--- src/rtl/l15_data_ram_arbiter.sv ---
// rtl/l15_data_ram_arbiter.sv - single-port L1.5 data RAM arbiter, refill bursts lock out fetch reads
// Optional fetch aging compiled in with `define L15_DATA_ARB_AGING_EN
module l15_data_ram_arbiter #(
    parameter int DATA_WIDTH = 128,
    parameter int ADDR_WIDTH = 6,
    parameter int MAX_WAIT   = 8
) (
    input  logic                    clk,
    input  logic                    rst_n,
    input  logic                    fetch_req,
    output logic                    fetch_gnt,
    input  logic [ADDR_WIDTH-1:0]   fetch_addr,
    output logic                    fetch_rvalid,
    output logic [DATA_WIDTH-1:0]   fetch_rdata,
    input  logic                    refill_req,
    output logic                    refill_gnt,
    input  logic                    refill_last,
    input  logic [ADDR_WIDTH-1:0]   refill_addr,
    input  logic [DATA_WIDTH-1:0]   refill_wdata,
    input  logic [DATA_WIDTH/8-1:0] refill_be,
    output logic                    ram_req,
    output logic                    ram_write,
    output logic [ADDR_WIDTH-1:0]   ram_addr,
    output logic [DATA_WIDTH-1:0]   ram_wdata,
    output logic [DATA_WIDTH/8-1:0] ram_be,
    input  logic [DATA_WIDTH-1:0]   ram_rdata
);

    typedef enum logic {
        IDLE  = 1'b0,
        BURST = 1'b1
    } state_t;

    state_t state, state_nxt;
    logic   fetch_starved;

`ifdef L15_DATA_ARB_AGING_EN
    logic [7:0] wait_cnt;

    always_ff @(posedge clk) begin
        if (!rst_n) begin
            wait_cnt <= 8'd0;
        end else if (fetch_gnt) begin
            wait_cnt <= 8'd0;
        end else if (fetch_req && (wait_cnt != 8'(MAX_WAIT))) begin
            wait_cnt <= wait_cnt + 8'd1;
        end
    end

    assign fetch_starved = (wait_cnt == 8'(MAX_WAIT));
`else
    assign fetch_starved = 1'b0;
`endif

    always_ff @(posedge clk) begin
        if (!rst_n) begin
            state        <= IDLE;
            fetch_rvalid <= 1'b0;
        end else begin
            state        <= state_nxt;
            fetch_rvalid <= fetch_gnt;
        end
    end

    // An open burst is never interrupted, even by a starved fetch.
    always_comb begin
        state_nxt  = state;
        fetch_gnt  = 1'b0;
        refill_gnt = 1'b0;
        case (state)
            IDLE: begin
                if (fetch_req && fetch_starved) begin
                    fetch_gnt = 1'b1;
                end else if (refill_req) begin
                    refill_gnt = 1'b1;
                    if (!refill_last) state_nxt = BURST;
                end else if (fetch_req) begin
                    fetch_gnt = 1'b1;
                end
            end
            BURST: begin
                if (refill_req) begin
                    refill_gnt = 1'b1;
                    if (refill_last) state_nxt = IDLE;
                end
            end
            default: state_nxt = IDLE;
        endcase
    end

    assign ram_req     = fetch_gnt | refill_gnt;
    assign ram_write   = refill_gnt;
    assign ram_addr    = refill_gnt ? refill_addr : fetch_addr;
    assign ram_wdata   = refill_wdata;
    assign ram_be      = refill_gnt ? refill_be : '0;
    assign fetch_rdata = ram_rdata;

endmodule

--- config.mk ---
export PLATFORM = asap7
export DESIGN_NAME = l15_data_ram_arbiter
export DESIGN_NICKNAME = d
export VERILOG_FILES = /design/src/rtl/l15_data_ram_arbiter.sv
export SDC_FILE = /design/constraint.sdc
export NUM_CORES = 1
export LEC_CHECK = 0
export BUFFER_PORTS_ARGS = -buffer_cell BUFx2_ASAP7_75t_R
export CAP_MARGIN = 20
export CORE_AREA = 1.2 1.2 18.4 18.6
export CORNER = BC
export CTS_BUF_LIST = BUFx16f_ASAP7_75t_R
export CTS_CLUSTER_DIAMETER = 25
export DETAILED_ROUTE_END_ITERATION = 6
export DIE_AREA = 0 0 19.6 19.8
export SETUP_SLACK_MARGIN = 10.0
export SYNTH_ARGS = -nofsm -noshare
export SYNTH_HDL_FRONTEND = slang
export SYNTH_SLANG_ARGS = --single-unit
--- constraint.sdc ---
# times in ps, capacitances in fF
create_clock -name clk -period 90 [get_ports clk]
set_clock_uncertainty 5 [all_clocks]
set_input_delay 4.5 -clock clk [delete_from_list [all_inputs] [get_ports clk]]
set_output_delay 4.5 -clock clk [all_outputs]
set_load 5 [all_outputs]
==> results of run 1 <==
logic make-up (layout without fill, tap and decap cells):
| group | Yosys count | in the layout |
|---|---|---|
| AO/OA/AOI/OAI | 8 | 8 |
| buffers and inverters | 263 | 75 |
| flip-flops | 2 | 2 |
| AND/OR/NAND/NOR | 25 | 25 |
cells in the mapped netlist:
cell type,instances,area (um^2)
INVx1,3,0.1312
OA211x2,1,0.1166
BUFx6f,1,0.1458
DFFHQNx1,2,0.5832
AND3x1,1,0.08748
AO21x1,7,0.6124
AND2x2,22,1.925
AND4x2,1,0.1166
NAND2x1,1,0.08748
BUFx2,259,18.88
routing by layer:
metal	wire [um]	vias to the layer above	GRT usage, %	part of all wire, %
M5	283	186	4.321	27
M7	15	-	0.3806	1.4
M4	283	352	3.744	27
M1	-	267	-	-
M6	110	10	3.383	11
M3	211	126	2.803	20
M2	130	323	1.713	13
cell type report:
cell class	count	area, um^2
Inverter	3	0.1604
Sequential cell	2	0.5832
Tap cell	126	3.674
Timing Repair Buffer	69	6.328
Multi-Input combinational cell	33	3.587
Clock buffer	3	0.9623
Fill cell	1024	275.9
state kept, by name (all words and copies together), names as in the netlist:
signal and cells:
fetch_rvalid 1, state 1
worst min-delay path by stage:
stage / startpoint / endpoint / slack, ps / cells after the start
final: ram_rdata[14] / fetch_rdata[14] / 4 / 0
after global routing: ram_rdata[60] / fetch_rdata[60] / 4 / 0
after CTS: refill_last / state / 2 / 3
after detailed placement: ram_rdata[10] / fetch_rdata[10] / 4 / 0
after global placement: ram_rdata[10] / fetch_rdata[10] / 4 / 0
after floorplan: fetch_req / fetch_rvalid / -0.3 / 1
metrics by stage:
stage | setup TNS, ps | setup slack (ps) | total power, mW | cell area [um^2]
4_1_cts | -62.08 | -27.94 | 0.5876 | 15.06
3_5_place_dp | -285.6 | -22.50 | 0.1985 | 11.96
3_3_place_gp | -275.3 | -21.22 | 0.1984 | 11.96
6_report | -58.35 | -27.25 | 0.5875 | 15.29
2_1_floorplan | 0 | 2.937 | 0.7503 | 22.69
5_1_grt | -81.68 | -29.72 | 0.6027 | 15.29
layout by cell type, fill, tap and decap left out, drive strengths merged:
master	count
AND3	1
OA211	1
AO21	7
BUF	72
NAND2	1
AND4	1
DFFHQN	2
AND2	22
INV	3
power by group:
group	switching (mW)	internal (mW)	total [mW]
clock	0.0451	0.302	0.347
sequential	0.00150	0.0360	0.0375
combinational	0.0921	0.111	0.203
timing repair:
action                                 CTS  global route
gates resized for setup                 48             2
setup buffers                            0             1
endpoints found under the hold margin    2             0
cloned                                   1             1
hold buffers                             4             0
setup endpoints to repair               19            17
pin swaps                               11             3
==> metrics.md, run 1 <==
| Metric | Value |
|---|---|
| Die extent in x | `~20 um` |
| Final wirelength | `between 1 and 1.5 mm` |
| Die area | `388.1 um^2` |
| Hold crit path type | `primary input to primary output` |
| Max-Slew Margin vs Limit | `roughly nine tenths` |
| Non-filler instance count after layout | `236` |
| Finished Core Util | `around 5.3%` |
| Clock-pin slew on the worst setup and hold paths | `~4.7 ps` |
| Main combinational cell family by area after synthesis | `buffers and inverters` |
| Crit path buffers/inverters | `1` |
| DRC viols | `0` |
| Max Cap Viol | `0` |
| Nets | `401` |
| Sequential fraction of the synthesis area | `around 2.6%` |
| Port bufs | `between 50 and 60` |
| Syn-to-layout area delta | `-32.58%` |
| Clock buffer count from CTS | `3` |
| H-tree level count | `1` |
| Reg2Reg Depth | `1` |
| Synth warn | `1` |
| Period utilization | `130.3%` |
| R2R Setup Slk | `~2.4 ps` |
| Crit path to | `fetch_gnt` |
| CTS sink cnt | `2` |
| Stages on the worst setup path | `2` |
| Fmax | `8529 MHz` |
| Worst Setup End Kind | `primary output` |
| CP startpoint kind | `flip-flop` |
| Syn Area/Cell | `approximately 0.076 um^2` |
| Synth unique cells | `10` |
| Clk buf depth | `2` |
| Crit path time final | `117.3 ps` |
| Root Buffer Master | `BUFx16f` |
| Hold Slack | `between 4 and 5 ps` |
| Synthesized area | `approximately 23 um^2` |
| Slew @ Worst Pin | `around 28 ps` |
| 1st-iter DRT viols | `15` |
| Final HPWL DP | `854.9 um` |
| CP delay by family, top | `flip-flops` |
| CP max-delay cell | `DFFHQNx1` |
| RSZ-0062 raised after global routing | `yes` |
| CTS tree | `done` |
| Worst r2r src | `state` |
| Critical Path RT | `~81 ps` |
| Crit. Startpoint | `state` |
| First-pass GRT wire length | `roughly 1.2 mm` |
| VDD IR max | `approximately 9400 uV` |
| CP max stage delay | `approximately 43 ps` |
| Routability cong. | `roughly 0.53` |
| Clock latency on the worst-skew pair | `between 20 and 30 ps` |
| DR pass1 iterations | `4` |
| Final ANT Viol Nets | `0` |
| Adder-Cell Fraction of Synth Area | `0%` |
| Synthesis-stage register bit count | `2` |
| Status | `finished with violations` |
| Net count after synthesis | `587` |
| Ratio of cells with drive above 1 in the final layout | `slightly below 90%` |
| Via count | `1264` |
| Setup violators final | `5` |
| Critical path fanouts, max | `4` |
| Leak Pwr | `about 9.7 nW` |
| Inst Count DP | `~230` |
| WL per Instance | `around 4.4 um` |
| Std-Cell Rows | `63` |
| Critical path type | `flip-flop to primary output` |
| Syn Inst Count | `about 300` |
| RR Endpoint | `fetch_rvalid` |
| Max-slew violation count | `0` |
| Vias in the first global route | `~1.3k` |
| Vias per std cell | `about 5.4` |
| Simple-Gate Fraction of Synth Area | `approximately a tenth` |
| Worst EP arrival | `108 ps` |
| Initial core utilization | `between 7 and 8%` |
| Compound-Gate Fraction of Synth Area | `3.213%` |
| Final Worst Setup Slack | `-27.25 ps` |
| Chip Height | `about 20 um` |
| Total GRT Usage | `roughly 2.8%` |
| # IOs | `572` |
| Largest net degree at the start of global routing | `10` |
| Gr ovfl total | `0` |
| Final Hold Violating Endpoints | `0` |
| Violated checks | `setup timing` |
| Worst path cell trace | `AND3x1 > BUFx3` |
| Diodes inserted | `0` |
| Core footprint | `291.2 um^2` |
| Pwr/cell area | `approximately 38000 mW/mm^2` |
| Xor and xnor area share after synthesis | `0%` |
(Power assumes the default switching activity.)
==> run 2: changes to the inputs <==
REMOVE_ABC_BUFFERS = 1   (was not set)
==> metrics.md, run 2 (synthesis gave the netlist of run 1 again) <==
| Metric | Value |
|---|---|
| Crit path buffers/inverters | `1` |
| Logic pwr share | `between 30% and 40%` |
| Via count | `around 1.5k` |
| Power share of the clock group | `a little under three fifths` |
| Period utilization | `128.5%` |
| Post-Layout Inst Area | `roughly 17 um^2` |
| CTS sink cnt | `2` |
| WL per Instance | `around 18 um` |
| Hold crit path type | `primary input to flip-flop` |
| CP max stage delay | `roughly 42 ps` |
| Final wirelength | `4.258 mm` |
| Most common cell after layout, fill and taps aside | `BUFx2` |
| Max-Slew Margin vs Limit | `between 90% and 100%` |
| Routed M4 length | `roughly 2.1 mm` |
| DRC viols | `0` |
| RSZ-0062 raised after global routing | `yes` |
| Pwr/cell area | `36380 mW/mm^2` |
| Setup violators final | `3` |
| Critical path fanouts, max | `4` |
| Slew @ Worst Pin | `25.84 ps` |
| Chip Height | `19.80 um` |
| Final Hold Violating Endpoints | `0` |
| Max Cap Viol | `0` |
| CP delay by family, top | `flip-flops` |
| Diodes inserted | `0` |
| Largest registers | `fetch_rvalid x1, state x1` |
| H-tree level count | `1` |
| Clock-pin slew on the worst setup and hold paths | `roughly 4.8 ps` |
| Fmax | `a little under 9000 MHz` |
| Routability cong. | `between 0.6 and 0.7` |
| Clk buf depth | `2` |
| Vias in the first global route | `1179` |
| Std-Cell Rows | `63` |
| CP max-delay cell | `DFFHQNx1` |
| Leak Pwr | `about 12 nW` |
| CTS tree | `done` |
| First-pass GRT wire length | `4.459 mm` |
| Ratio of cells with drive above 1 in the final layout | `88.29%` |
| WL M2 | `~260 um` |
| Max-slew violation count | `0` |
| VDD IR max | `10430 uV` |
| Total GRT Usage | `around an eighth` |
| Most frequent cells in the layout | `35 x BUFx2, 22 x AND2x4, 17 x BUFx6f` |
| Largest net degree at the start of global routing | `7` |
| Worst path cell trace | `AND3x1 > BUFx3` |
| Sequential power share | `about 5.9%` |
| Gr ovfl total | `0` |
| Worst Setup End Kind | `primary output` |
| Die area | `388.1 um^2` |
| Root Buffer Master | `BUFx16f` |
| Final ANT Viol Nets | `0` |
| Initial core utilization | `between 7 and 8%` |
| Non-filler instance count after layout | `~240` |
| # IOs | `between 500 and 600` |
| Violated checks | `setup timing` |
| Clock latency on the worst-skew pair | `26 ps` |
| Worst EP arrival | `roughly 110 ps` |
| Syn-to-layout area delta | `-23.20%` |
| 1st-iter DRT viols | `37` |
| Critical path type | `flip-flop to primary output` |
| Final HPWL DP | `a little over 4 mm` |
| Vias per std cell | `just over 6` |
| Final Worst Setup Slack | `-25.64 ps` |
| Clock buffer count from CTS | `3` |
| Net Switching | `0.1521 mW` |
| Switching portion of total power | `24.00%` |
| Internal | `0.4817 mW` |
| Hold Slack | `around 0.65 ps` |
| R2R Setup Slk | `about 3.4 ps` |
| Placed Area | `12.22 um^2` |
| Fill cells | `approximately 1.1k` |
| Core footprint | `approximately 290 um^2` |
| Die extent in x | `a little under 20 um` |
| TNS Setup | `-52.01 ps` |
| Status | `finished with violations` |
| CP startpoint kind | `flip-flop` |
| DR pass1 iterations | `3` |
| Nets | `~400` |
| Pre-CTS WS | `-11.98 ps` |
| Port bufs | `59` |
| M3 routed WL | `~220 um` |
| Critical Path RT | `between 80 and 90 ps` |
| Inst Count DP | `between 200 and 250` |
| Crit path time final | `roughly 120 ps` |
run 2: power groups by stage:
stage               registers, mW  clock network [mW]  logic (mW)
floorplan                  0.0377                   0      0.0776
global placement           0.0378                   0       0.167
detailed placement         0.0378                   0       0.167
CTS                        0.0374               0.350       0.248
global route               0.0375               0.353       0.255
finish                     0.0374               0.349       0.247
run 2: metal layers:
| layer | vias up | GRT usage (%) | share of wire [%] |
|---|---|---|---|
| M2 | 390 | 4.076 | 6.1 |
| M5 | 96 | 19.32 | 27 |
| M1 | 269 | - | - |
| M4 | 354 | 35.76 | 50 |
| M7 | - | 0.05856 | 0.094 |
| M3 | 330 | 2.616 | 5.3 |
| M6 | 14 | 13.48 | 11 |
run 2: stage by stage:
stage	util (%)	power, mW
global placement	4.196	0.2044
floorplan	-	0.1153
detailed placement	4.196	0.2050
global route	5.984	0.6445
CTS	5.944	0.6355
finish	5.984	0.6338
run 2: path summary, 6_finish.rpt:
kind | end | start | cells past startpoint
setup / recovery | fetch_gnt | state | 2
hold / removal | fetch_rvalid | rst_n | 3
setup reg to reg | state | state | 2
hold reg to reg | fetch_rvalid | state | 1
run 2: area by class of cell:
class                           count  area (um^2)  area share [%]
Clock buffer                        3       0.9623           5.523
Inverter                            3       0.1458          0.8368
Multi-Input combinational cell     33        4.228           24.27
Sequential cell                     2       0.5832           3.347
Tap cell                          126        3.674           21.09
Timing Repair Buffer               70        7.829           44.94
run 2: what timing repair did:
item                       CTS  global route
gates cloned                 2             0
hold buffers                 2             0
gates resized for setup    102             1
setup endpoints to repair   29            27
hold endpoints to repair     2             0
pin swaps                   21             0
setup buffers                1             0
run 2: worst reg2reg max path: stages, from the launching register on:
cell and delay [ps]:
DFFHQNx1 41, INVx1 10, OA211x2 20
==> run 3: changes to the inputs <==
BUFFER_PORTS_ARGS = -buffer_cell BUFx4_ASAP7_75t_R   (was -buffer_cell BUFx2_ASAP7_75t_R)
==> metrics.md, run 3 (synthesis gave the netlist of run 1 again) <==
| Metric | Value |
|---|---|
| Critical path type | `flip-flop to primary output` |
| Syn-to-layout area delta | `-16.19%` |
| Setup violators final | `5` |
| Critical path fanouts, max | `3` |
| # IOs | `~570` |
| WL per Instance | `roughly 18 um` |
| Largest registers | `fetch_rvalid x1, state x1` |
| Clock latency on the worst-skew pair | `roughly 26 ps` |
| Most common cell after layout, fill and taps aside | `BUFx4` |
| RSZ-0062 raised after global routing | `yes` |
| Worst Setup End Kind | `primary output` |
| Violated checks | `setup timing` |
| Pre-CTS WS | `-13.10 ps` |
| Ratio of cells with drive above 1 in the final layout | `between 80% and 90%` |
| CTS tree | `done` |
| Final Hold Violating Endpoints | `0` |
| Initial core utilization | `around 7.8%` |
| Final Worst Setup Slack | `-23.21 ps` |
| Core footprint | `291.2 um^2` |
| Period utilization | `125.8%` |
| Total GRT Usage | `around an eighth` |
| First-pass GRT wire length | `~4.5 mm` |
| Hold crit path type | `primary input to primary output` |
| Pwr Total | `around 0.67 mW` |
| Diodes inserted | `0` |
| Finished Core Util | `between 6 and 7%` |
| 1st-iter DRT viols | `77` |
| Die extent in x | `approximately 20 um` |
| Power share of the clock group | `52.3%` |
| Worst EP arrival | `104 ps` |
| H-tree level count | `1` |
| Sequential power share | `5.6%` |
| CP startpoint kind | `flip-flop` |
| Inst Count DP | `229` |
| Crit path time final | `between 100 and 150 ps` |
| Gr ovfl total | `0` |
| Clock-pin slew on the worst setup and hold paths | `between 4 and 5 ps` |
| Switching portion of total power | `23.07%` |
| Vias per std cell | `6.239` |
| Hold Slack | `~4.4 ps` |
| Vias in the first global route | `1180` |
| Non-filler instance count after layout | `238` |
| Chip Height | `about 20 um` |
| Fill cells | `approximately 1.1k` |
| DRC viols | `0` |
| Max-Slew Margin vs Limit | `approximately 93%` |
| Root Buffer Master | `BUFx16f` |
| Std-Cell Rows | `between 60 and 70` |
| Internal | `between 0.5 and 0.6 mW` |
| Clock buffer count from CTS | `3` |
| Leak Pwr | `14.25 nW` |
| Via count | `about 1.5k` |
| Placed Area | `between 10 and 15 um^2` |
| TNS Setup | `-60.30 ps` |
| Clk buf depth | `2` |
| Post-Layout Inst Area | `~19 um^2` |
| Final ANT Viol Nets | `0` |
| Critical Path RT | `81 ps` |
| Nets | `approximately 400` |
| Logic pwr share | `42.1%` |
| DR pass1 iterations | `4` |
| Final HPWL DP | `approximately 4.1 mm` |
| Status | `finished with violations` |
| Die area | `between 300 and 400 um^2` |
| Slew @ Worst Pin | `~23 ps` |
| Routability cong. | `0.6658` |
| Largest net degree at the start of global routing | `7` |
| Port bufs | `just under 60` |
| VDD IR max | `10940 uV` |
| Net Switching | `0.1539 mW` |
| CTS sink cnt | `2` |
| Max Cap Viol | `0` |
| Final wirelength | `between 4 and 5 mm` |
| Max-slew violation count | `0` |
| Most frequent cells in the layout | `33 x BUFx4, 26 x BUFx6f, 22 x AND2x4` |
| Fmax | `roughly 9000 MHz` |
| Pwr/cell area | `roughly 35000 mW/mm^2` |
==> run 3: power by group through the flow <==
stage	sequential, mW	combinational, mW	clock (mW)
floorplan	0.0377	0.0776	0
global placement	0.0379	0.205	0
detailed placement	0.0379	0.206	0
CTS	0.0372	0.282	0.350
global route	0.0373	0.289	0.352
finish	0.0372	0.281	0.349
==> run 3: final cells by class <==
cell class | count | area (um^2) | area share (%)
multi-input cells | 33 | 4.228 | 22.24
inverters | 3 | 0.1604 | 0.8436
flip-flops and latches | 2 | 0.5832 | 3.067
repair buffers | 71 | 9.404 | 49.46
clock buffers | 3 | 0.9623 | 5.061
well taps | 126 | 3.674 | 19.33
==> run 3: final timing paths <==
check	cells past startpoint	to	start	slack [ps]
setup / recovery	2	fetch_gnt	state	-23
hold / removal	0	ram_wdata[47]	refill_wdata[47]	4
setup reg to reg	2	fetch_rvalid	state	-8
hold reg to reg	2	fetch_rvalid	state	51
==> run 3: layer usage <==
layer | wire, um | global-route usage (%) | part of all wire [%] | up-vias
M1 | - | - | - | 271
M6 | 487 | 13.79 | 11 | 24
M4 | 2109 | 35.51 | 50 | 384
M3 | 202 | 2.406 | 4.7 | 319
M7 | 5 | 0.05856 | 0.12 | -
M5 | 1174 | 19.54 | 28 | 116
M2 | 277 | 4.148 | 6.5 | 371
==> run 3: critical path, cell delays in order (launching register included) <==
cell      delay [ps]
DFFHQNx1          40
AND3x1            22
BUFx6f            15
==> run 3: repair_timing <==
item | 4_1_cts | 5_1_grt
setup endpoints to repair | 29 | 27
resized for setup | 91 | 1
hold endpoints to repair | 1 | 0
gates cloned | 2 | 0
setup buffers | 2 | 0
hold buffers | 2 | 0
pin swaps | 23 | 2
